This design was run with modified .lib files in place of the original ASAP7 PDK's. Gate delays, capacitances and power were changed (see the excerpt below), so these are not the results of the original ASAP7. The PDK's .lef, .gds and wire RC files are unchanged.

===== src/rtl/subword_mem_ctrl_if.sv =====
// Bundle between the EX/MEM stage, the memory-access controller and the DataMemory BRAM port.
// Handshake: a request (MemRead/MemWrite with address and data) is held unchanged by the
// pipeline for every cycle in which MEM_Stall is 1; it completes in the first cycle with MEM_Stall 0.
interface subword_mem_ctrl_if;
   logic [31:0] EX_MEM_Address;
   logic [31:0] EX_MEM_WriteData;
   logic        EX_MEM_MemWrite;
   logic        EX_MEM_MemRead;
   logic        EX_MEM_HalfControl;
   logic        EX_MEM_ByteControl;
   logic        EX_MEM_Unsigned;
   logic [31:0] DM_ReadData;
   logic [31:0] DM_Address;
   logic [31:0] DM_WriteData;
   logic        DM_MemWrite;
   logic [31:0] MEM_LoadData;
   logic        MEM_Stall;
   logic        MEM_Misaligned;

   modport slave (
      input  EX_MEM_Address, EX_MEM_WriteData, EX_MEM_MemWrite, EX_MEM_MemRead,
      input  EX_MEM_HalfControl, EX_MEM_ByteControl, EX_MEM_Unsigned, DM_ReadData,
      output DM_Address, DM_WriteData, DM_MemWrite, MEM_LoadData, MEM_Stall, MEM_Misaligned
   );

   modport master (
      output EX_MEM_Address, EX_MEM_WriteData, EX_MEM_MemWrite, EX_MEM_MemRead,
      output EX_MEM_HalfControl, EX_MEM_ByteControl, EX_MEM_Unsigned, DM_ReadData,
      input  DM_Address, DM_WriteData, DM_MemWrite, MEM_LoadData, MEM_Stall, MEM_Misaligned
   );
endinterface


===== src/rtl/subword_mem_ctrl.sv =====
// Memory-access stage: sub-word stores become a read-modify-write against a word-only BRAM,
// sub-word loads are lane-extracted and sign/zero-extended from the returned word.
module subword_mem_ctrl #(
   parameter int WORD_ADDR_BITS = 10,
   parameter bit LANE_LITTLE    = 1'b1
) (
   input  logic                  Clk,
   input  logic                  Rst_n,
   subword_mem_ctrl_if.slave     bus,
   output logic                  dbg_state_o
);

   typedef enum logic {IDLE = 1'b0, RMW_WRITE = 1'b1} state_t;

   state_t      state_q;
   logic [31:0] merge_q, merge_d;

   logic [31:0] addr;
   logic        in_idle, is_half, is_byte, is_sub;
   logic        misaligned, word_store, sub_store, load_ok;
   logic [4:0]  lane_sh;
   logic [31:0] lane_mask;
   logic [15:0] lane_half;
   logic [7:0]  lane_byte;
   logic [31:0] load_d;

   assign addr = bus.EX_MEM_Address;

   always_comb begin
      in_idle    = (state_q == IDLE);
      is_half    = bus.EX_MEM_HalfControl;
      is_byte    = bus.EX_MEM_ByteControl & ~bus.EX_MEM_HalfControl;
      is_sub     = is_half | is_byte;
      misaligned = in_idle & is_half & addr[0] & (bus.EX_MEM_MemRead | bus.EX_MEM_MemWrite);
      word_store = in_idle & bus.EX_MEM_MemWrite & ~is_sub;
      sub_store  = in_idle & bus.EX_MEM_MemWrite & is_sub & ~misaligned;
      load_ok    = in_idle & bus.EX_MEM_MemRead & ~bus.EX_MEM_MemWrite & ~misaligned;

      // Big-lane builds mirror the offset so offset 0 lands in the top byte/half.
      if (is_half) lane_sh = LANE_LITTLE ? {addr[1], 4'b0000} : {~addr[1], 4'b0000};
      else         lane_sh = LANE_LITTLE ? {addr[1:0], 3'b000} : {~addr[1:0], 3'b000};

      lane_mask = (is_half ? 32'h0000_FFFF : 32'h0000_00FF) << lane_sh;
      merge_d   = (bus.DM_ReadData & ~lane_mask) | ((bus.EX_MEM_WriteData << lane_sh) & lane_mask);
      lane_half = 16'(bus.DM_ReadData >> lane_sh);
      lane_byte = 8'(bus.DM_ReadData >> lane_sh);

      load_d = '0;
      if (load_ok) begin
         if (is_half)      load_d = {{16{~bus.EX_MEM_Unsigned & lane_half[15]}}, lane_half};
         else if (is_byte) load_d = {{24{~bus.EX_MEM_Unsigned & lane_byte[7]}}, lane_byte};
         else              load_d = bus.DM_ReadData;
      end
   end

   always_ff @(posedge Clk or negedge Rst_n) begin
      if (!Rst_n) begin
         state_q <= IDLE;
         merge_q <= '0;
      end else begin
         case (state_q)
            IDLE: begin
               if (sub_store) begin
                  merge_q <= merge_d;
                  state_q <= RMW_WRITE;
               end
            end
            RMW_WRITE: state_q <= IDLE;
            default:   state_q <= IDLE;
         endcase
      end
   end

   assign bus.DM_Address     = {addr[31:WORD_ADDR_BITS+2], addr[WORD_ADDR_BITS+1:2], 2'b00};
   assign bus.DM_WriteData   = in_idle ? bus.EX_MEM_WriteData : merge_q;
   // Gating with Rst_n aborts an in-flight merge write the instant reset asserts.
   assign bus.DM_MemWrite    = Rst_n & (word_store | ~in_idle);
   assign bus.MEM_Stall      = sub_store;
   assign bus.MEM_Misaligned = misaligned;
   assign bus.MEM_LoadData   = load_d;
   assign dbg_state_o        = state_q;

endmodule


===== src/flat_wrapper.sv =====
// flat-port wrapper written by rule: the top's interface ports become plain ports
module subword_mem_ctrl_flat 
#(
   parameter int WORD_ADDR_BITS = 10,
   parameter bit LANE_LITTLE    = 1'b1
)
  (Clk, Rst_n, dbg_state_o, bus_EX_MEM_Address, bus_EX_MEM_WriteData, bus_EX_MEM_MemWrite, bus_EX_MEM_MemRead, bus_EX_MEM_HalfControl, bus_EX_MEM_ByteControl, bus_EX_MEM_Unsigned, bus_DM_ReadData, bus_DM_Address, bus_DM_WriteData, bus_DM_MemWrite, bus_MEM_LoadData, bus_MEM_Stall, bus_MEM_Misaligned);
  subword_mem_ctrl_if bus_i ();
  input  logic Clk;
  input  logic Rst_n;
  output logic dbg_state_o;
  input wire logic [$bits(bus_i.EX_MEM_Address)-1:0] bus_EX_MEM_Address;
  input wire logic [$bits(bus_i.EX_MEM_WriteData)-1:0] bus_EX_MEM_WriteData;
  input wire logic [$bits(bus_i.EX_MEM_MemWrite)-1:0] bus_EX_MEM_MemWrite;
  input wire logic [$bits(bus_i.EX_MEM_MemRead)-1:0] bus_EX_MEM_MemRead;
  input wire logic [$bits(bus_i.EX_MEM_HalfControl)-1:0] bus_EX_MEM_HalfControl;
  input wire logic [$bits(bus_i.EX_MEM_ByteControl)-1:0] bus_EX_MEM_ByteControl;
  input wire logic [$bits(bus_i.EX_MEM_Unsigned)-1:0] bus_EX_MEM_Unsigned;
  input wire logic [$bits(bus_i.DM_ReadData)-1:0] bus_DM_ReadData;
  output wire logic [$bits(bus_i.DM_Address)-1:0] bus_DM_Address;
  output wire logic [$bits(bus_i.DM_WriteData)-1:0] bus_DM_WriteData;
  output wire logic [$bits(bus_i.DM_MemWrite)-1:0] bus_DM_MemWrite;
  output wire logic [$bits(bus_i.MEM_LoadData)-1:0] bus_MEM_LoadData;
  output wire logic [$bits(bus_i.MEM_Stall)-1:0] bus_MEM_Stall;
  output wire logic [$bits(bus_i.MEM_Misaligned)-1:0] bus_MEM_Misaligned;
  assign bus_i.EX_MEM_Address = bus_EX_MEM_Address;
  assign bus_i.EX_MEM_WriteData = bus_EX_MEM_WriteData;
  assign bus_i.EX_MEM_MemWrite = bus_EX_MEM_MemWrite;
  assign bus_i.EX_MEM_MemRead = bus_EX_MEM_MemRead;
  assign bus_i.EX_MEM_HalfControl = bus_EX_MEM_HalfControl;
  assign bus_i.EX_MEM_ByteControl = bus_EX_MEM_ByteControl;
  assign bus_i.EX_MEM_Unsigned = bus_EX_MEM_Unsigned;
  assign bus_i.DM_ReadData = bus_DM_ReadData;
  assign bus_DM_Address = bus_i.DM_Address;
  assign bus_DM_WriteData = bus_i.DM_WriteData;
  assign bus_DM_MemWrite = bus_i.DM_MemWrite;
  assign bus_MEM_LoadData = bus_i.MEM_LoadData;
  assign bus_MEM_Stall = bus_i.MEM_Stall;
  assign bus_MEM_Misaligned = bus_i.MEM_Misaligned;
  subword_mem_ctrl #(.WORD_ADDR_BITS(WORD_ADDR_BITS), .LANE_LITTLE(LANE_LITTLE)) u_core (.Clk(Clk), .Rst_n(Rst_n), .bus(bus_i), .dbg_state_o(dbg_state_o));
endmodule

===== config.mk =====
export PLATFORM = asap7
export DESIGN_NAME = subword_mem_ctrl_flat
export DESIGN_NICKNAME = d
export VERILOG_FILES = /design/src/rtl/subword_mem_ctrl_if.sv /design/src/rtl/subword_mem_ctrl.sv /design/src/flat_wrapper.sv
export SDC_FILE = /design/constraint.sdc
export NUM_CORES = 1
export LEC_CHECK = 0
export BUFFER_PORTS_ARGS = -buffer_cell BUFx4_ASAP7_75t_R
export CAP_MARGIN = 30
export CORE_MARGIN = 1
export CORE_UTILIZATION = 45
export CORNER = TC
export CTS_BUF_LIST = BUFx4_ASAP7_75t_R BUFx8_ASAP7_75t_R
export CTS_CLUSTER_DIAMETER = 5
export CTS_CLUSTER_SIZE = 30
export DETAILED_ROUTE_END_ITERATION = 10
export GPL_ROUTABILITY_DRIVEN = 0
export GPL_TIMING_DRIVEN = 0
export PLACE_DENSITY = 0.8
export SLEW_MARGIN = 20
export SYNTH_ARGS = -nofsm -noshare
export SYNTH_HDL_FRONTEND = slang
export SYNTH_SLANG_ARGS = --single-unit
export TC_NLDM_LIB_FILES = /design/modified/asap7sc7p5t_AO_RVT_TT_nldm_211120.lib /design/modified/asap7sc7p5t_INVBUF_RVT_TT_nldm_220122.lib /design/modified/asap7sc7p5t_OA_RVT_TT_nldm_211120.lib /design/modified/asap7sc7p5t_SIMPLE_RVT_TT_nldm_211120.lib /design/modified/asap7sc7p5t_SEQ_RVT_TT_nldm_220123.lib

===== constraint.sdc =====
# times in ps, capacitances in fF
create_clock -name Clk -period 870 [get_ports Clk]
set_input_delay 174 -clock Clk [delete_from_list [all_inputs] [get_ports Clk]]
set_output_delay 174 -clock Clk [all_outputs]
set_load 2 [all_outputs]

===== asap7_excerpts/config.mk =====
# Some lines of asap7/config.mk
# A value set with ?= is a default, which the design's own settings replace.
export DONT_USE_CELLS          = *x1p*_ASAP7* *xp*_ASAP7*
export DONT_USE_CELLS          += SDF* ICG*
export MIN_ROUTING_LAYER       ?= M2
export MIN_CLK_ROUTING_LAYER   ?= M4
export MAX_ROUTING_LAYER       ?= M7

===== asap7_excerpts/tech.lef =====
# Some lines of asap7/lef/asap7_tech_1x_201209.lef
LAYER M1
  TYPE ROUTING ;
  DIRECTION VERTICAL ;
  PITCH 0.036 ;
  WIDTH 0.018 ;
END M1
LAYER M2
  TYPE ROUTING ;
  DIRECTION HORIZONTAL ;
  WIDTH 0.018 ;
  PITCH 0.045 0.036 ;
END M2
LAYER M3
  TYPE ROUTING ;
  DIRECTION VERTICAL ;
  PITCH 0.036 ;
  WIDTH 0.018 ;
END M3
LAYER M4
  TYPE ROUTING ;
  DIRECTION HORIZONTAL ;
  PITCH 0.048 ;
  WIDTH 0.024 ;
END M4
LAYER M5
  TYPE ROUTING ;
  DIRECTION VERTICAL ;
  PITCH 0.048 ;
  WIDTH 0.024 ;
END M5
LAYER M6
  TYPE ROUTING ;
  DIRECTION HORIZONTAL ;
  PITCH 0.064 ;
  WIDTH 0.032 ;
END M6
LAYER M7
  TYPE ROUTING ;
  DIRECTION VERTICAL ;
  PITCH 0.064 ;
  WIDTH 0.032 ;
  TYPE ROUTING ;
  DIRECTION VERTICAL ;
END M7
# Some lines of asap7/lef/asap7sc7p5t_28_R_1x_220121a.lef
SITE asap7sc7p5t
  CLASS CORE ;
  SIZE 0.054 BY 0.270 ;
END asap7sc7p5t

===== asap7_excerpts/setRC.tcl =====
# Some lines of asap7/setRC.tcl
# Resistance in kohm and capacitance in fF, per um of wire. Final timing uses extracted values instead.
set_layer_rc -layer M2 -resistance 4.62311E-02 -capacitance 1.84542E-01
set_layer_rc -layer M3 -resistance 3.63251E-02 -capacitance 1.53955E-01
set_layer_rc -layer M4 -resistance 2.03083E-02 -capacitance 1.89434E-01
set_layer_rc -layer M5 -resistance 1.93005E-02 -capacitance 1.71593E-01
set_layer_rc -layer M6 -resistance 1.18619E-02 -capacitance 1.76146E-01
set_layer_rc -layer M7 -resistance 1.25311E-02 -capacitance 1.47030E-01
set_wire_rc -signal -resistance 3.23151E-02 -capacitance 1.73323E-01
set_wire_rc -clock -resistance 5.13971E-02 -capacitance 1.44549E-01

===== asap7_excerpts/modified/cells.lib =====
/* Modified .lib (not the original ASAP7 values) */
/* Excerpt of the modified library that the flow read. It holds, for a selection of cell families,
   the type with the most instances after synthesis of the first run. Some cells of the worst setup
   path after synthesis of the first run are included. Some of that path's arcs have their delay
   table, with only the index points near the path's slews and loads. Of an arc's conditions, only
   those that set its delay on the path are kept. The other tables are samples, cut to their first
   index points. All files have the units and conditions of the first. Everything else is left out.
   */
/* /design/modified/asap7sc7p5t_AO_RVT_TT_nldm_211120.lib (modified) */
library (asap7sc7p5t_AO_RVT_TT_nldm_211120) {
  delay_model : table_lookup;
  capacitive_load_unit (1,ff);
  leakage_power_unit : "1pW";
  time_unit : "1ps";
  voltage_unit : "1V";
  nom_voltage : 0.7;
  lu_table_template (delay_template_7x7_x1) {
    variable_1 : input_net_transition;
    variable_2 : total_output_net_capacitance;
  }
  power_lut_template (power_template_7x7_x1) {
    variable_1 : input_transition_time;
    variable_2 : total_output_net_capacitance;
  }
  cell (AO21x1_ASAP7_75t_R) {
    area : 0.08748;
    leakage_power () {
      value : 189.279;
    }
    pin (Y) {
      direction : output;
      function : "(A1 * A2) + (B)";
      max_capacitance : 46.08;
      internal_power () {
        related_pin : "B";
        when : "(!A1 * !A2)";
        rise_power (power_template_7x7_x1) {
          index_1 ("5, 10, 20");
          index_2 ("0.72, 1.44, 2.88");
          values ( \
            "0.0626646, 0.0651781, 0.0672359", \
            "0.0600854, 0.0624569, 0.0645904", \
            "0.0575583, 0.059557, 0.0622492" \
          );
        }
      }
    }
    pin (A1) {
      direction : input;
      capacitance : 0.656109;
    }
    pin (A2) {
      direction : input;
      capacitance : 0.672624;
    }
    pin (B) {
      direction : input;
      capacitance : 0.67347;
    }
  }
  cell (AO221x1_ASAP7_75t_R) {
    area : 0.1458;
    pin (Y) {
      direction : output;
      function : "(A1 * A2) + (B1 * B2) + (C)";
      max_capacitance : 46.08;
      timing () {
        related_pin : "A1";
        timing_sense : positive_unate;
        timing_type : combinational;
        when : "(A2 * B1 * !B2 * !C)";
        cell_fall (delay_template_7x7_x1) {
          index_1 ("40, 80");
          index_2 ("0.72, 1.44, 2.88");
          values ( \
            "28.961, 31.8909, 36.7139", \
            "33.3039, 36.3406, 41.3164" \
          );
        }
      }
    }
    pin (A1) {
      direction : input;
      capacitance : 0.556854;
    }
    pin (A2) {
      direction : input;
      capacitance : 0.516375;
    }
    pin (B1) {
      direction : input;
      capacitance : 0.611046;
    }
    pin (B2) {
      direction : input;
      capacitance : 0.572246;
    }
    pin (C) {
      direction : input;
      capacitance : 0.568356;
    }
  }
}
/* /design/modified/asap7sc7p5t_INVBUF_RVT_TT_nldm_220122.lib (modified) */
library (asap7sc7p5t_INVBUF_RVT_TT_nldm_211120) {
  lu_table_template (delay_template_7x7_x1) {
    variable_1 : input_net_transition;
    variable_2 : total_output_net_capacitance;
  }
  power_lut_template (power_template_7x7_x1) {
    variable_1 : input_transition_time;
    variable_2 : total_output_net_capacitance;
  }
  cell (BUFx2_ASAP7_75t_R) {
    area : 0.0729;
    leakage_power () {
      value : 264.666;
    }
    pin (Y) {
      direction : output;
      function : "A";
      max_capacitance : 92.16;
      internal_power () {
        related_pin : "A";
        rise_power (power_template_7x7_x1) {
          index_1 ("5, 10, 20");
          index_2 ("1.44, 2.88");
          values ( \
            "0.099062, 0.103799", \
            "0.0969844, 0.101328", \
            "0.0926598, 0.0954328" \
          );
        }
      }
    }
    pin (A) {
      direction : input;
      capacitance : 0.790733;
    }
  }
  cell (BUFx6f_ASAP7_75t_R) {
    area : 0.1458;
    pin (Y) {
      direction : output;
      function : "A";
      max_capacitance : 184.32;
      timing () {
        related_pin : "A";
        timing_sense : positive_unate;
        timing_type : combinational;
        cell_fall (delay_template_7x7_x1) {
          index_1 ("20, 40");
          index_2 ("5.76, 11.52, 23.04");
          values ( \
            "26.7659, 31.0612, 38.7055", \
            "33.7466, 38.1911, 45.8981" \
          );
        }
      }
    }
    pin (A) {
      direction : input;
      capacitance : 1.78025;
    }
  }
  cell (INVx1_ASAP7_75t_R) {
    area : 0.04374;
    leakage_power () {
      value : 110.503;
    }
    pin (Y) {
      direction : output;
      function : "!A";
      max_capacitance : 46.08;
      timing () {
        related_pin : "A";
        timing_sense : negative_unate;
        timing_type : combinational;
        cell_fall (delay_template_7x7_x1) {
          index_1 ("5, 10, 20");
          index_2 ("2.88, 5.76, 11.52");
          values ( \
            "15.6937, 26.9084, 49.3711", \
            "17.8042, 28.979, 51.3132", \
            "22.082, 33.2364, 55.6788" \
          );
        }
      }
    }
    pin (A) {
      direction : input;
      capacitance : 0.880298;
    }
  }
}
/* /design/modified/asap7sc7p5t_OA_RVT_TT_nldm_211120.lib (modified) */
library (asap7sc7p5t_OA_RVT_TT_nldm_211120) {
  lu_table_template (delay_template_7x7_x1) {
    variable_1 : input_net_transition;
    variable_2 : total_output_net_capacitance;
  }
  cell (OA211x2_ASAP7_75t_R) {
    area : 0.11664;
    leakage_power () {
      value : 232.916;
    }
    pin (Y) {
      direction : output;
      function : "(A1 * B * C) + (A2 * B * C)";
      max_capacitance : 92.16;
    }
    pin (A1) {
      direction : input;
      capacitance : 0.693091;
    }
    pin (A2) {
      direction : input;
      capacitance : 0.734009;
    }
    pin (B) {
      direction : input;
      capacitance : 0.559213;
    }
    pin (C) {
      direction : input;
      capacitance : 0.574325;
    }
  }
  cell (OA21x2_ASAP7_75t_R) {
    area : 0.10206;
    pin (Y) {
      direction : output;
      function : "(A1 * B) + (A2 * B)";
      max_capacitance : 92.16;
      timing () {
        related_pin : "A1";
        timing_sense : positive_unate;
        timing_type : combinational;
        cell_fall (delay_template_7x7_x1) {
          index_1 ("10, 20, 40, 80");
          index_2 ("2.88, 5.76, 11.52, 23.04");
          values ( \
            "40.6029, 48.7601, 63.0623, 90.1133", \
            "44.1806, 52.3428, 66.6514, 93.7224", \
            "50.7446, 58.9649, 73.2555, 100.045", \
            "60.804, 69.3017, 83.8598, 110.784" \
          );
        }
      }
    }
    pin (A1) {
      direction : input;
      capacitance : 0.787651;
    }
    pin (A2) {
      direction : input;
      capacitance : 0.830545;
    }
    pin (B) {
      direction : input;
      capacitance : 0.813169;
    }
  }
}
/* /design/modified/asap7sc7p5t_SIMPLE_RVT_TT_nldm_211120.lib (modified) */
library (asap7sc7p5t_SIMPLE_RVT_TT_nldm_211120) {
  lu_table_template (delay_template_7x7_x1) {
    variable_1 : input_net_transition;
    variable_2 : total_output_net_capacitance;
  }
  cell (AND2x2_ASAP7_75t_R) {
    area : 0.08748;
    leakage_power () {
      value : 360.984;
    }
    pin (Y) {
      direction : output;
      function : "(A * B)";
      max_capacitance : 92.16;
      timing () {
        related_pin : "A";
        timing_sense : positive_unate;
        timing_type : combinational;
        cell_rise (delay_template_7x7_x1) {
          index_1 ("5, 10");
          index_2 ("1.44, 2.88, 5.76");
          values ( \
            "19.8178, 23.4722, 29.8214", \
            "21.0531, 24.6965, 31.0701" \
          );
        }
      }
    }
    pin (A) {
      direction : input;
      capacitance : 0.642824;
    }
    pin (B) {
      direction : input;
      capacitance : 0.700008;
    }
  }
  cell (NAND2x1_ASAP7_75t_R) {
    area : 0.08748;
    leakage_power () {
      value : 215.316;
    }
    pin (Y) {
      direction : output;
      function : "(!A) + (!B)";
      max_capacitance : 46.08;
      timing () {
        related_pin : "A";
        timing_sense : negative_unate;
        timing_type : combinational;
        cell_rise (delay_template_7x7_x1) {
          index_1 ("5, 10");
          index_2 ("0.72, 1.44");
          values ( \
            "9.6507, 12.4074", \
            "11.246, 14.0932" \
          );
        }
      }
    }
    pin (A) {
      direction : input;
      capacitance : 1.17832;
    }
    pin (B) {
      direction : input;
      capacitance : 1.17849;
    }
  }
  cell (NOR2x1_ASAP7_75t_R) {
    area : 0.08748;
    leakage_power () {
      value : 141.148;
    }
    pin (Y) {
      direction : output;
      function : "(!A * !B)";
      max_capacitance : 46.08;
      timing () {
        related_pin : "A";
        timing_sense : negative_unate;
        timing_type : combinational;
        cell_rise (delay_template_7x7_x1) {
          index_1 ("5, 10");
          index_2 ("0.72, 1.44, 2.88");
          values ( \
            "8.35653, 10.8827, 15.8593", \
            "9.71036, 12.2565, 17.2589" \
          );
        }
      }
    }
    pin (A) {
      direction : input;
      capacitance : 1.41192;
    }
    pin (B) {
      direction : input;
      capacitance : 1.43422;
    }
  }
  cell (OR2x2_ASAP7_75t_R) {
    area : 0.08748;
    leakage_power () {
      value : 252.312;
    }
    pin (Y) {
      direction : output;
      function : "(A) + (B)";
      max_capacitance : 92.16;
      timing () {
        related_pin : "A";
        timing_sense : positive_unate;
        timing_type : combinational;
        cell_rise (delay_template_7x7_x1) {
          index_1 ("5, 10");
          index_2 ("1.44, 2.88");
          values ( \
            "24.2971, 28.7275", \
            "26.6139, 31.0652" \
          );
        }
      }
    }
    pin (A) {
      direction : input;
      capacitance : 0.760075;
    }
    pin (B) {
      direction : input;
      capacitance : 0.781146;
    }
  }
  cell (TIEHIx1_ASAP7_75t_R) {
    area : 0.04374;
    leakage_power () {
      value : 1.25387;
    }
    pin (H) {
      direction : output;
      function : "1";
    }
  }
}
/* /design/modified/asap7sc7p5t_SEQ_RVT_TT_nldm_220123.lib (modified) */
library (asap7sc7p5t_SEQ_RVT_TT_nldm_220123) {
  lu_table_template (delay_template_7x7) {
    variable_1 : input_net_transition;
    variable_2 : total_output_net_capacitance;
  }
  power_lut_template (passive_power_template_7x1) {
    variable_1 : input_transition_time;
  }
  cell (DFFASRHQNx1_ASAP7_75t_R) {
    area : 0.37908;
    leakage_power () {
      value : 562.682;
    }
    pin (QN) {
      direction : output;
      function : "IQN";
      max_capacitance : 46.08;
      timing () {
        related_pin : "CLK";
        timing_sense : non_unate;
        timing_type : rising_edge;
        cell_rise (delay_template_7x7) {
          index_1 ("5, 10");
          index_2 ("0.72, 1.44");
          values ( \
            "59.4918, 65.5082", \
            "61.4924, 67.5069" \
          );
        }
      }
    }
    pin (CLK) {
      direction : input;
      capacitance : 0.509189;
      internal_power () {
        when : "(!D * !RESETN * !SETN * !QN)";
        rise_power (passive_power_template_7x1) {
          index_1 ("5, 10, 20");
          values ( \
            "0.237642, 0.235056, 0.230713" \
          );
        }
      }
    }
    pin (D) {
      direction : input;
      capacitance : 0.617847;
    }
    pin (RESETN) {
      direction : input;
      capacitance : 0.813769;
    }
    pin (SETN) {
      direction : input;
      capacitance : 1.1874;
    }
    ff (IQN,IQNN) {
      clear : "!SETN";
      clocked_on : "CLK";
      next_state : "!D";
      preset : "!RESETN";
    }
  }
}

The following results are with the modified .lib, not the original.
* Use of the excerpt's cells after synthesis of the first run *
instances and area
  cell             number  total area (µm²)
  AO21x1           89      7.786
  BUFx2            60      4.374
  AND2x2           50      4.374
  INVx1            37      1.618
  DFFASRHQNx1      33      12.510
  OA211x2          32      3.732
  OA21x2           22      2.245
  NOR2x1           22      1.925
  NAND2x1          20      1.750
  OR2x2            18      1.575
  AO221x1          8       1.166
  BUFx6f           2       0.292
  TIEHIx1          1       0.044
  other types (9)  60      5.890
  total            454     49.280

* Cell delays on the worst setup path before layout of the first run *
No wires, ideal clock.

launch
  path type = input port to output port
  input arrival = 174.0 ps

arc by arc
  cell     arc      edges         input slew (ps)  output load (fF)  cell delay (ps)
  INVx1    A -> Y   rise -> fall  0.0              7.30              30.9
  AO221x1  A1 -> Y  fall -> fall  60.4             1.35              33.8
  OA211x2  B -> Y   fall -> fall  13.8             1.49              54.3
  OA21x2   A1 -> Y  fall -> fall  22.4             6.51              55.0
  BUFx6f   A -> Y   fall -> fall  39.7             7.92              35.3
  OA21x2   A2 -> Y  fall -> fall  16.7             2.00              40.6

at the end point
  data arrival time = 423.8 ps
  required time = 696.0 ps
  setup slack = 272.2 ps

The following results are with the modified .lib, not the original.
==> results of run 1 <==
==> synthesized netlist by cell type, types with 8 or more instances <==
library cell  number
BUFx2             60
DFFASRHQNx1       33
NAND2x1           20
AND3x1            30
OR2x2             18
OA21x2            22
OA211x2           32
NOR2x1            22
INVx1             37
AO221x1            8
AND2x2            50
AO21x1            89
AOI21x1           16
==> cell type report <==
type,instances,area (µm²),share of cell area
Multi-Input combinational cell,317,30.2,0.425
Timing Repair Buffer,170,17.4,0.244
Sequential cell,33,12.5,0.176
Buffer,63,4.75,0.0669
Tap cell,76,2.22,0.0312
Inverter,39,1.75,0.0246
Tie cell,35,1.53,0.0216
Clock buffer,6,0.612,0.00862
Clock inverter,2,0.117,0.00164
==> sequential cells by signal, summed over array words and instances (netlist names) <==
signal,flops
u_core.dbg_state_o,1
u_core.merge_q,32
==> metal layers <==
metal	part of all wire	wire length [µm]
M2	0.31	500
M3	0.45	729
M4	0.17	278
M5	0.060	96
M6	0.0012	2
M7	0	0
==> cell families (layout without fill, tap and decap cells) <==
group                  count (synthesis)  after routing  share of synthesized area
AO/OA/AOI/OAI                        175            175                      0.360
buffers and inverters                102            280                      0.132
flip-flops                            33             33                      0.254
other                                  2             35                    0.00178
AND/OR/NAND/NOR                      142            142                      0.253
==> where the power goes <==
group          leakage [nW]  internal (W)   total, W  switching [W]
registers              11.5     0.0000457  0.0000538     0.00000810
clock network          1.61    0.00000752  0.0000256      0.0000181
logic                   108     0.0000298  0.0000752      0.0000453
total                   122     0.0000830   0.000155      0.0000715
==> through the flow <==
stage / utilization / setup WS [ps]
after global placement: 0.657 / 185
final: 0.664 / 178
after CTS: 0.664 / 181
after global routing: 0.664 / 170
after floorplan: - / 272
after detailed placement: 0.657 / 183
==> worst paths after layout <==
check                                                    from  slack (ps)  cells after the start                        endpoint
worst max-delay path                   bus_EX_MEM_HalfControl         178                      9            bus_MEM_LoadData[27]
worst min-delay path            u_core.merge_q[3]$_DFFE_PN0P_          67                      1   u_core.merge_q[3]$_DFFE_PN0P_
worst max register to register   u_core.dbg_state_o$_DFF_PN0_         515                      7   u_core.merge_q[4]$_DFFE_PN0P_
worst min register to register  u_core.merge_q[3]$_DFFE_PN0P_          67                      1   u_core.merge_q[3]$_DFFE_PN0P_
max in group asynchronous                               Rst_n         718                      1   u_core.merge_q[0]$_DFFE_PN0P_
min in group asynchronous                               Rst_n         116                      1  u_core.merge_q[22]$_DFFE_PN0P_
==> critical path, stage by stage <==
cell     delay [ps]
BUFx4            36
INVx3            16
BUFx6f           27
NAND2x1          29
OA211x2          66
OA21x2           57
BUFx6f           37
OA21x2           38
BUFx4            33
==> reports/qor.yml, run 1 <==
skew_ps: 2.54
die_w_um: 12.5
use_m3: 0.244
fp.dieH_um: 12.5
ys_seq_area_frac: 0.254
cap_violations: 0
drc: 0
max-vdd-ir-drop_v: 0.000836
place_inst: 733
powerDensity_mw_per_mm2: 2180
cts_tree: "built"
ys.flop_type: "DFFASRHQNx1"
yosysTopAreaCell: "DFFASRHQNx1"
yosys_warnings: 1
p_leak_nw: 122
holdWs_ps: 66.7
layout_commonest_cell: "BUFx4"
dieArea_um2: 155
netlist_instances: 454
grt_use_total: 0.126
via_count: 5155
startpoint_type: "input pin"
dr.pass1.iters: 4
setup_viol: 0
htree_num_levels: 2
gr-usage-m4: 0.0539
cp_max_fo: 10
hold_viol: 0
synth_area_per_cell_um2: 0.109
clk_latency_ps: 67
grt_max_degree: 35
ios: 203
clk_pin_slew_ps: 27
antenna_left: 0
antenna-diode-count: 0
slew_viol_final: 0
worst_ep_arrival_time_ps: 518
place_area_um2: 70.3
drive_above_1_share: 0.549
ctsResizeCount: 0
design.core.area_um2: 107
fin_crit_ps: 692
hold_class: "reg2reg"
worst_slew_pin_slew_ps: 109
slew_headroom: 0.661
clock.fmax_mhz: 1440
yosysTopAreaCellShare: 0.254
crit_type: "in2out"
final_cell_mix: "176 x BUFx4, 89 x AO21x1, 60 x BUFx2"
grt_pass1_wl_mm: 2.46
synth.distinct_cells: 22
final_area_um2: 71.0
postCtsSetupBuffers: 0
rsz0062_at_grt: "no"
netlist_area_um2: 49.3
worst_ep_required_time_ps: 696
clock_sinks: 33
initial_utilization: 0.461
grt.busiest_layer: "M2"
overflow: 0
tns_ps: 0
ys_ff_latch: 33
layout.cells.non_filler: 741
drt_iter0_drc: 199
ctsHoldBuffers: 0
clockBufferDepth: 2
n_fill_cell: 616
avgViaCountPerCell: 6.96
grt_pass1_vias: 4935
synthTopCellsByArea: "DFFASRHQNx1 25%, AO21x1 16%, AND2x2 8.9%"
end_kind: "output pin"
rows: 38
dp_hpwl_mm: 1.36
power_w: 0.000155
status: "completed"
numPortBuffers: 170
min_period_over_period: 0.796
avgRoutedWirePerCell_um: 2.17
fin_nets: 767
cts_made_buffers: 5
grtUsagem2: 0.274
routed_wl_mm: 1.61
cts_root_buf: "BUFx4"
async_flop_share: 1.00
syn_to_final_growth_pct: 44.1
No activity file was read; power rests on OpenSTA's default activity.
==> run 2, diff against run 1 <==
- ABC_AREA: default -> 1
- PLACE_DENSITY: 0.8 -> 0.82
- clock period: 870 -> 595 ps (I/O delays scaled with it)
The following results are with the modified .lib, not the original.
==> reports/qor.yml, run 2 <==
clockBufferDepth: 2  # unchanged
p_leak_nw: 115  # -5.7%
die_w_um: 12.8  # +2.8%
grt_use_total: 0.114  # -0.0111
pre_cts_ws_ps: 79.4  # -104 ps
grt_pass1_vias: 5005  # +1.4%
initial_utilization: 0.465  # +0.00390
skew_ps: 3.91  # +1.38 ps
synth_area_per_cell_um2: 0.110  # +1.4%
ys_seq_area_frac: 0.238  # -0.0160
numPortBuffers: 170  # unchanged
r2r-end: "u_core.merge_q[5]$_DFFE_PN0P_"
largest_register_ffs: 32  # unchanged
setup_viol: 0  # unchanged
layout_commonest_cell: "BUFx4"
async_flop_share: 1.00  # unchanged
ios: 203  # unchanged
grt_max_degree: 35  # unchanged
startpoint_type: "input pin"
cap_violations: 0  # unchanged
worst_ep_required_time_ps: 476  # -220 ps
status: "completed"
via_count: 5158  # +0.058%
dp_hpwl_mm: 1.35  # -0.59%
syn_to_final_growth_pct: 41.4
clock.fmax_mhz: 1930
avgViaCountPerCell: 6.72  # -3.3%
dr.pass1.iters: 3  # -1
setup_ws_ps: 77.6  # -100 ps
end_kind: "output pin"
yosysTopAreaCellShare: 0.238  # -0.0160
yosysMostFrequentCell: "AO21x1"
netlist_area_um2: 52.6  # +6.7%
ctsResizeCount: 0  # unchanged
yosysTopAreaCell: "DFFASRHQNx1"
hold_viol: 0  # unchanged
cp_max_fo: 10  # unchanged
rows: 39  # +2.6%
cts_tree: "built"
ys_ff_latch: 33  # unchanged
r2r_start: "u_core.dbg_state_o$_DFF_PN0_"
synth.distinct_cells: 25  # +14%
postCtsSetupBuffers: 0  # unchanged
max-vdd-ir-drop_v: 0.00152  # +82%
min_period_over_period: 0.870
ys.flop_type: "DFFASRHQNx1"
avgRoutedWirePerCell_um: 2.05  # -5.4%
design.core.area_um2: 113  # +5.8%
clk_pin_slew_ps: 24  # -3 ps
slew_viol_final: 0  # unchanged
htree_num_levels: 2  # unchanged
overflow: 0  # unchanged
reg2reg_depth: 6  # -1
drive_above_1_share: 0.395  # -0.154
powerDensity_mw_per_mm2: 3190  # +46%
yosys_warnings: 1  # unchanged
fin_nets: 791  # +3.1%
drt_iter0_drc: 103  # -48%
routed_wl_mm: 1.57  # -2.1%
tns_ps: 0  # unchanged
slew_headroom: 0.663  # +0.00241
fp.dieH_um: 12.8  # +2.8%
rsz0062_at_grt: "no"
synthTopCellsByArea: "DFFASRHQNx1 24%, AO21x1 18%, AOI21x1 12%"
grt_pass1_wl_mm: 2.44  # -0.93%
fin_crit_ps: 517
dieArea_um2: 164  # +5.6%
largest_register: "u_core.merge_q"
ctsHoldBuffers: 0  # unchanged
cts_root_buf: "BUFx4"
netlist_instances: 478  # +5.3%
n_fill_cell: 649  # +5.4%
worst_slew_pin_slew_ps: 108  # -0.772 ps
hold_class: "in2async"
crit_type: "in2out"
drc: 0  # unchanged
cts_made_buffers: 5  # unchanged
clock_sinks: 33  # unchanged
r2r_slack_ps: 304  # -211 ps
antenna_left: 0  # unchanged
antenna-diode-count: 0  # unchanged
final_cell_mix: "176 x BUFx4, 110 x AO21x1, 64 x NOR2x1"
worst_ep_arrival_time_ps: 398  # -120 ps
clk_latency_ps: 66  # about the same
synth.top_cells.by_count: "110 x AO21x1, 64 x NOR2x1, 55 x AOI21x1, 52 x BUFx2, 47 x NAND2x1"
## run 2: cell type report
cell class / instances / area (µm²) / area share
multi-input combinational: 334 / 32.8 / 0.441
timing repair buffer: 170 / 17.4 / 0.233
sequential: 33 / 12.5 / 0.168
buffer: 63 / 4.96 / 0.0666
tap: 78 / 2.27 / 0.0306
inverter: 46 / 2.20 / 0.0296
tie: 35 / 1.53 / 0.0206
clock buffer: 6 / 0.612 / 0.00823
clock inverter: 2 / 0.117 / 0.00157
## run 2: how the worst max path moves through the flow
stage / startpoint / endpoint / cells after the start
after floorplan: bus_EX_MEM_HalfControl / bus_MEM_LoadData[21] / 8
after global routing: bus_EX_MEM_HalfControl / bus_MEM_LoadData[28] / 10
after global placement: bus_EX_MEM_HalfControl / bus_MEM_LoadData[25] / 10
after CTS: bus_EX_MEM_HalfControl / bus_MEM_LoadData[23] / 10
after detailed placement: bus_EX_MEM_HalfControl / bus_MEM_LoadData[23] / 10
final: bus_EX_MEM_HalfControl / bus_MEM_LoadData[28] / 10
## run 2: power by group
group / switching, W / internal, W / total [W]
clock network: 0.0000250 / 0.0000110 / 0.0000360
registers: 0.0000167 / 0.0000657 / 0.0000824
logic: 0.0000773 / 0.0000413 / 0.000119
total: 0.000119 / 0.000118 / 0.000237
## run 2: cells by family (layout without fill, tap and decap cells)
group           count (synthesis)  in the layout  synth area share
compound gates                205            205             0.405
buf+inv                       109            287             0.136
flops                          33             33             0.238
other cells                     2             35           0.00166
simple gates                  129            129             0.219
## run 2: critical path: stages
cell and delay, ps:
BUFx4 32, INVx4 21, NAND2x2 28, NOR2x2 26, NAND2x1 19, AOI21x1 15, AOI21x1 41, BUFx6f 43
AOI21x1 11, BUFx4 35
## run 2: metrics by stage
step	area [µm²]	std cells	util	hold slack [ps]	power, W
after floorplan	54.0	511	-	64.8	0.000160
final	74.4	767	0.657	61.6	0.000237
after global routing	74.4	767	0.657	62.6	0.000245
after detailed placement	73.7	759	0.651	67.3	0.000202
after CTS	74.4	767	0.657	65.8	0.000237
after global placement	73.7	759	0.651	66.7	0.000201
## run 2: metal layers
metal | GRT usage | wire (µm) | vias up | share of wire
M1 | - | - | 1942 | -
M2 | 0.249 | 506 | 2600 | 0.32
M3 | 0.226 | 727 | 491 | 0.46
M4 | 0.0403 | 246 | 125 | 0.16
M5 | 0.0446 | 93 | 0 | 0.059
M6 | 0 | 0 | 0 | 0
M7 | 0 | 0 | - | 0
==> run 3, diff against run 2 <==
- ABC_AREA: 1 -> default
- CORE_UTILIZATION: 45 -> 44
- PLACE_DENSITY: 0.82 -> 0.9
The following results are with the modified .lib, not the original.
==> reports/qor.yml, run 3 (synthesized netlist as in run 1, its figures left out) <==
fp.dieH_um: 12.6  # -1.8%
n_fill_cell: 572  # -12%
layout_commonest_cell: "BUFx4"
skew_ps: 3.02  # -0.888 ps
cts_made_buffers: 5  # unchanged
switching_share: 0.462  # -0.0402
setup_ws_ps: 9.50  # -68.1 ps
rsz0062_at_grt: "no"
p_clk_frac: 0.155  # +0.003
grt_use_total: 0.117  # +0.00275
drt_iter0_drc: 138  # +34%
max-vdd-ir-drop_v: 0.00144  # -5.0%
power_w: 0.000223  # -6.0%
min_period_over_period: 0.984  # +0.115
avgViaCountPerCell: 6.98  # +3.7%
clk_pin_slew_ps: 26  # +2 ps
grt_pass1_vias: 4812  # -3.9%
startpoint_type: "input pin"
clock_sinks: 33  # unchanged
clockBufferDepth: 2  # unchanged
worst_slew_pin_slew_ps: 105  # -2.44 ps
ctsHoldBuffers: 0  # unchanged
power_frac_seq: 0.352  # +0.005
r2r_slack_ps: 234  # -70 ps
intPower_w: 0.000120  # +1.6%
p_leak_nw: 121  # +5.8%
dieArea_um2: 158  # -3.5%
ctsResizeCount: 0  # unchanged
tns_ps: 0  # unchanged
grt_max_degree: 35  # unchanged
gr-usage-m4: 0.0579  # +0.0176
drive_above_1_share: 0.546  # +0.151
ios: 203  # unchanged
cts_tree: "built"
postCtsSetupBuffers: 0  # unchanged
pre_cts_ws_ps: 17.1  # -62.4 ps
cp_max_fo: 10  # unchanged
critPathSlowestCell: "OA211x2"
fin_crit_ps: 585  # +68.1 ps
antenna-diode-count: 0  # unchanged
drc: 0  # unchanged
hold_viol: 0  # unchanged
end_kind: "output pin"
antenna_left: 0  # unchanged
routed_wl_mm: 1.60  # +1.6%
avgRoutedWirePerCell_um: 2.16  # +5.2%
clock.fmax_mhz: 1710  # -12%
via_count: 5170  # +0.23%
grtUsagem2: 0.246  # -0.00290
crit_buf_inv: 5  # +1
slew_headroom: 0.671  # +0.00762
crit_chain: "BUFx4, INVx3, BUFx6f, NAND2x1, OA211x2, OA21x2, BUFx6f, OA21x2, BUFx4"
design.core.area_um2: 108  # -4.5%
numPortBuffers: 170  # unchanged
dr.pass1.iters: 4  # +1
die_w_um: 12.6  # -1.8%
crit_type: "in2out"
grt_pass1_wl_mm: 2.43  # -0.53%
use_m3: 0.232  # +0.00555
cap_violations: 0  # unchanged
overflow: 0  # unchanged
status: "completed"
clk_latency_ps: 66  # about the same
dp_hpwl_mm: 1.35  # about the same
setup_viol: 0  # unchanged
largest_register: "u_core.merge_q"
powerDensity_mw_per_mm2: 3140  # -1.4%
slowest_delay_ps: 67  # +24 ps
holdWs_ps: 62.7  # +1.11 ps
fin_util: 0.657  # -0.000710
slew_viol_final: 0  # unchanged
worst_ep_arrival_time_ps: 467  # +68 ps
largest_register_ffs: 32  # unchanged
grt.busiest_layer: "M2"
comb_power_share: 0.493  # -0.008
htree_num_levels: 2  # unchanged
rows: 38  # -2.6%
cts_root_buf: "BUFx4"
final_cell_mix: "175 x BUFx4, 89 x AO21x1, 60 x BUFx2"
crit_family: "compound AO/OA/AOI/OAI gates"
hold_class: "in2async"
initial_utilization: 0.456  # -0.00862
worst_ep_required_time_ps: 476  # about the same
fin_nets: 767  # -3.0%
p_switching_w: 0.000103  # -14%
syn_to_final_growth_pct: 44.0
[run 3: changes by cell type in the layout (fill, tap and decap cells not counted), sizes merged, moves of 18 or more]
cell,before,now
AO21,110,89
NAND2,49,20
OR2,0,18
AND2,10,50
AOI21,55,16
AOI22,24,0
NOR2,66,22
AND3,2,30
OA211,1,32
[run 3: worst paths after layout]
check / from / to / cells after the start
max in group asynchronous: Rst_n / u_core.merge_q[18]$_DFFE_PN0P_ / 1
min in group Clk: u_core.merge_q[2]$_DFFE_PN0P_ / u_core.merge_q[2]$_DFFE_PN0P_ / 1
min: Rst_n / u_core.merge_q[11]$_DFFE_PN0P_ / 1
min reg2reg: u_core.merge_q[2]$_DFFE_PN0P_ / u_core.merge_q[2]$_DFFE_PN0P_ / 1
max reg2reg: u_core.dbg_state_o$_DFF_PN0_ / u_core.merge_q[0]$_DFFE_PN0P_ / 7
max: bus_EX_MEM_HalfControl / bus_MEM_LoadData[30] / 9
[run 3: cell type report]
| cell class | instances | area, µm² | area share |
|---|---|---|---|
| plain buffers | 63 | 4.75 | 0.0670 |
| clock buffers | 5 | 0.510 | 0.00719 |
| clock inverters | 3 | 0.146 | 0.00206 |
| inverters | 39 | 1.75 | 0.0247 |
| multi-input cells | 317 | 30.2 | 0.425 |
| flip-flops and latches | 33 | 12.5 | 0.176 |
| well taps | 76 | 2.22 | 0.0312 |
| tie cells | 35 | 1.53 | 0.0216 |
| repair buffers | 170 | 17.4 | 0.245 |
[run 3: per-stage QoR]
stage | instances | area (µm²)
final | 741 | 70.9
after global routing | 741 | 70.9
after CTS | 741 | 70.9
after detailed placement | 733 | 70.3
after global placement | 733 | 70.3
after floorplan | 487 | 50.7
[run 3: routing by layer]
layer | up-vias | wire length [µm]
M7 | - | 0
M6 | 0 | 0
M5 | 0 | 84
M4 | 117 | 310
M3 | 578 | 732
M2 | 2562 | 471
M1 | 1913 | -
[run 3: power groups by stage]
stage	logic, W	clock network [W]	registers (W)
after CTS	0.000109	0.0000345	0.0000786
after floorplan	0.0000706	0	0.0000789
after detailed placement	0.000109	0	0.0000801
final	0.000110	0.0000346	0.0000785
after global placement	0.000108	0	0.0000798
after global routing	0.000115	0.0000365	0.0000792
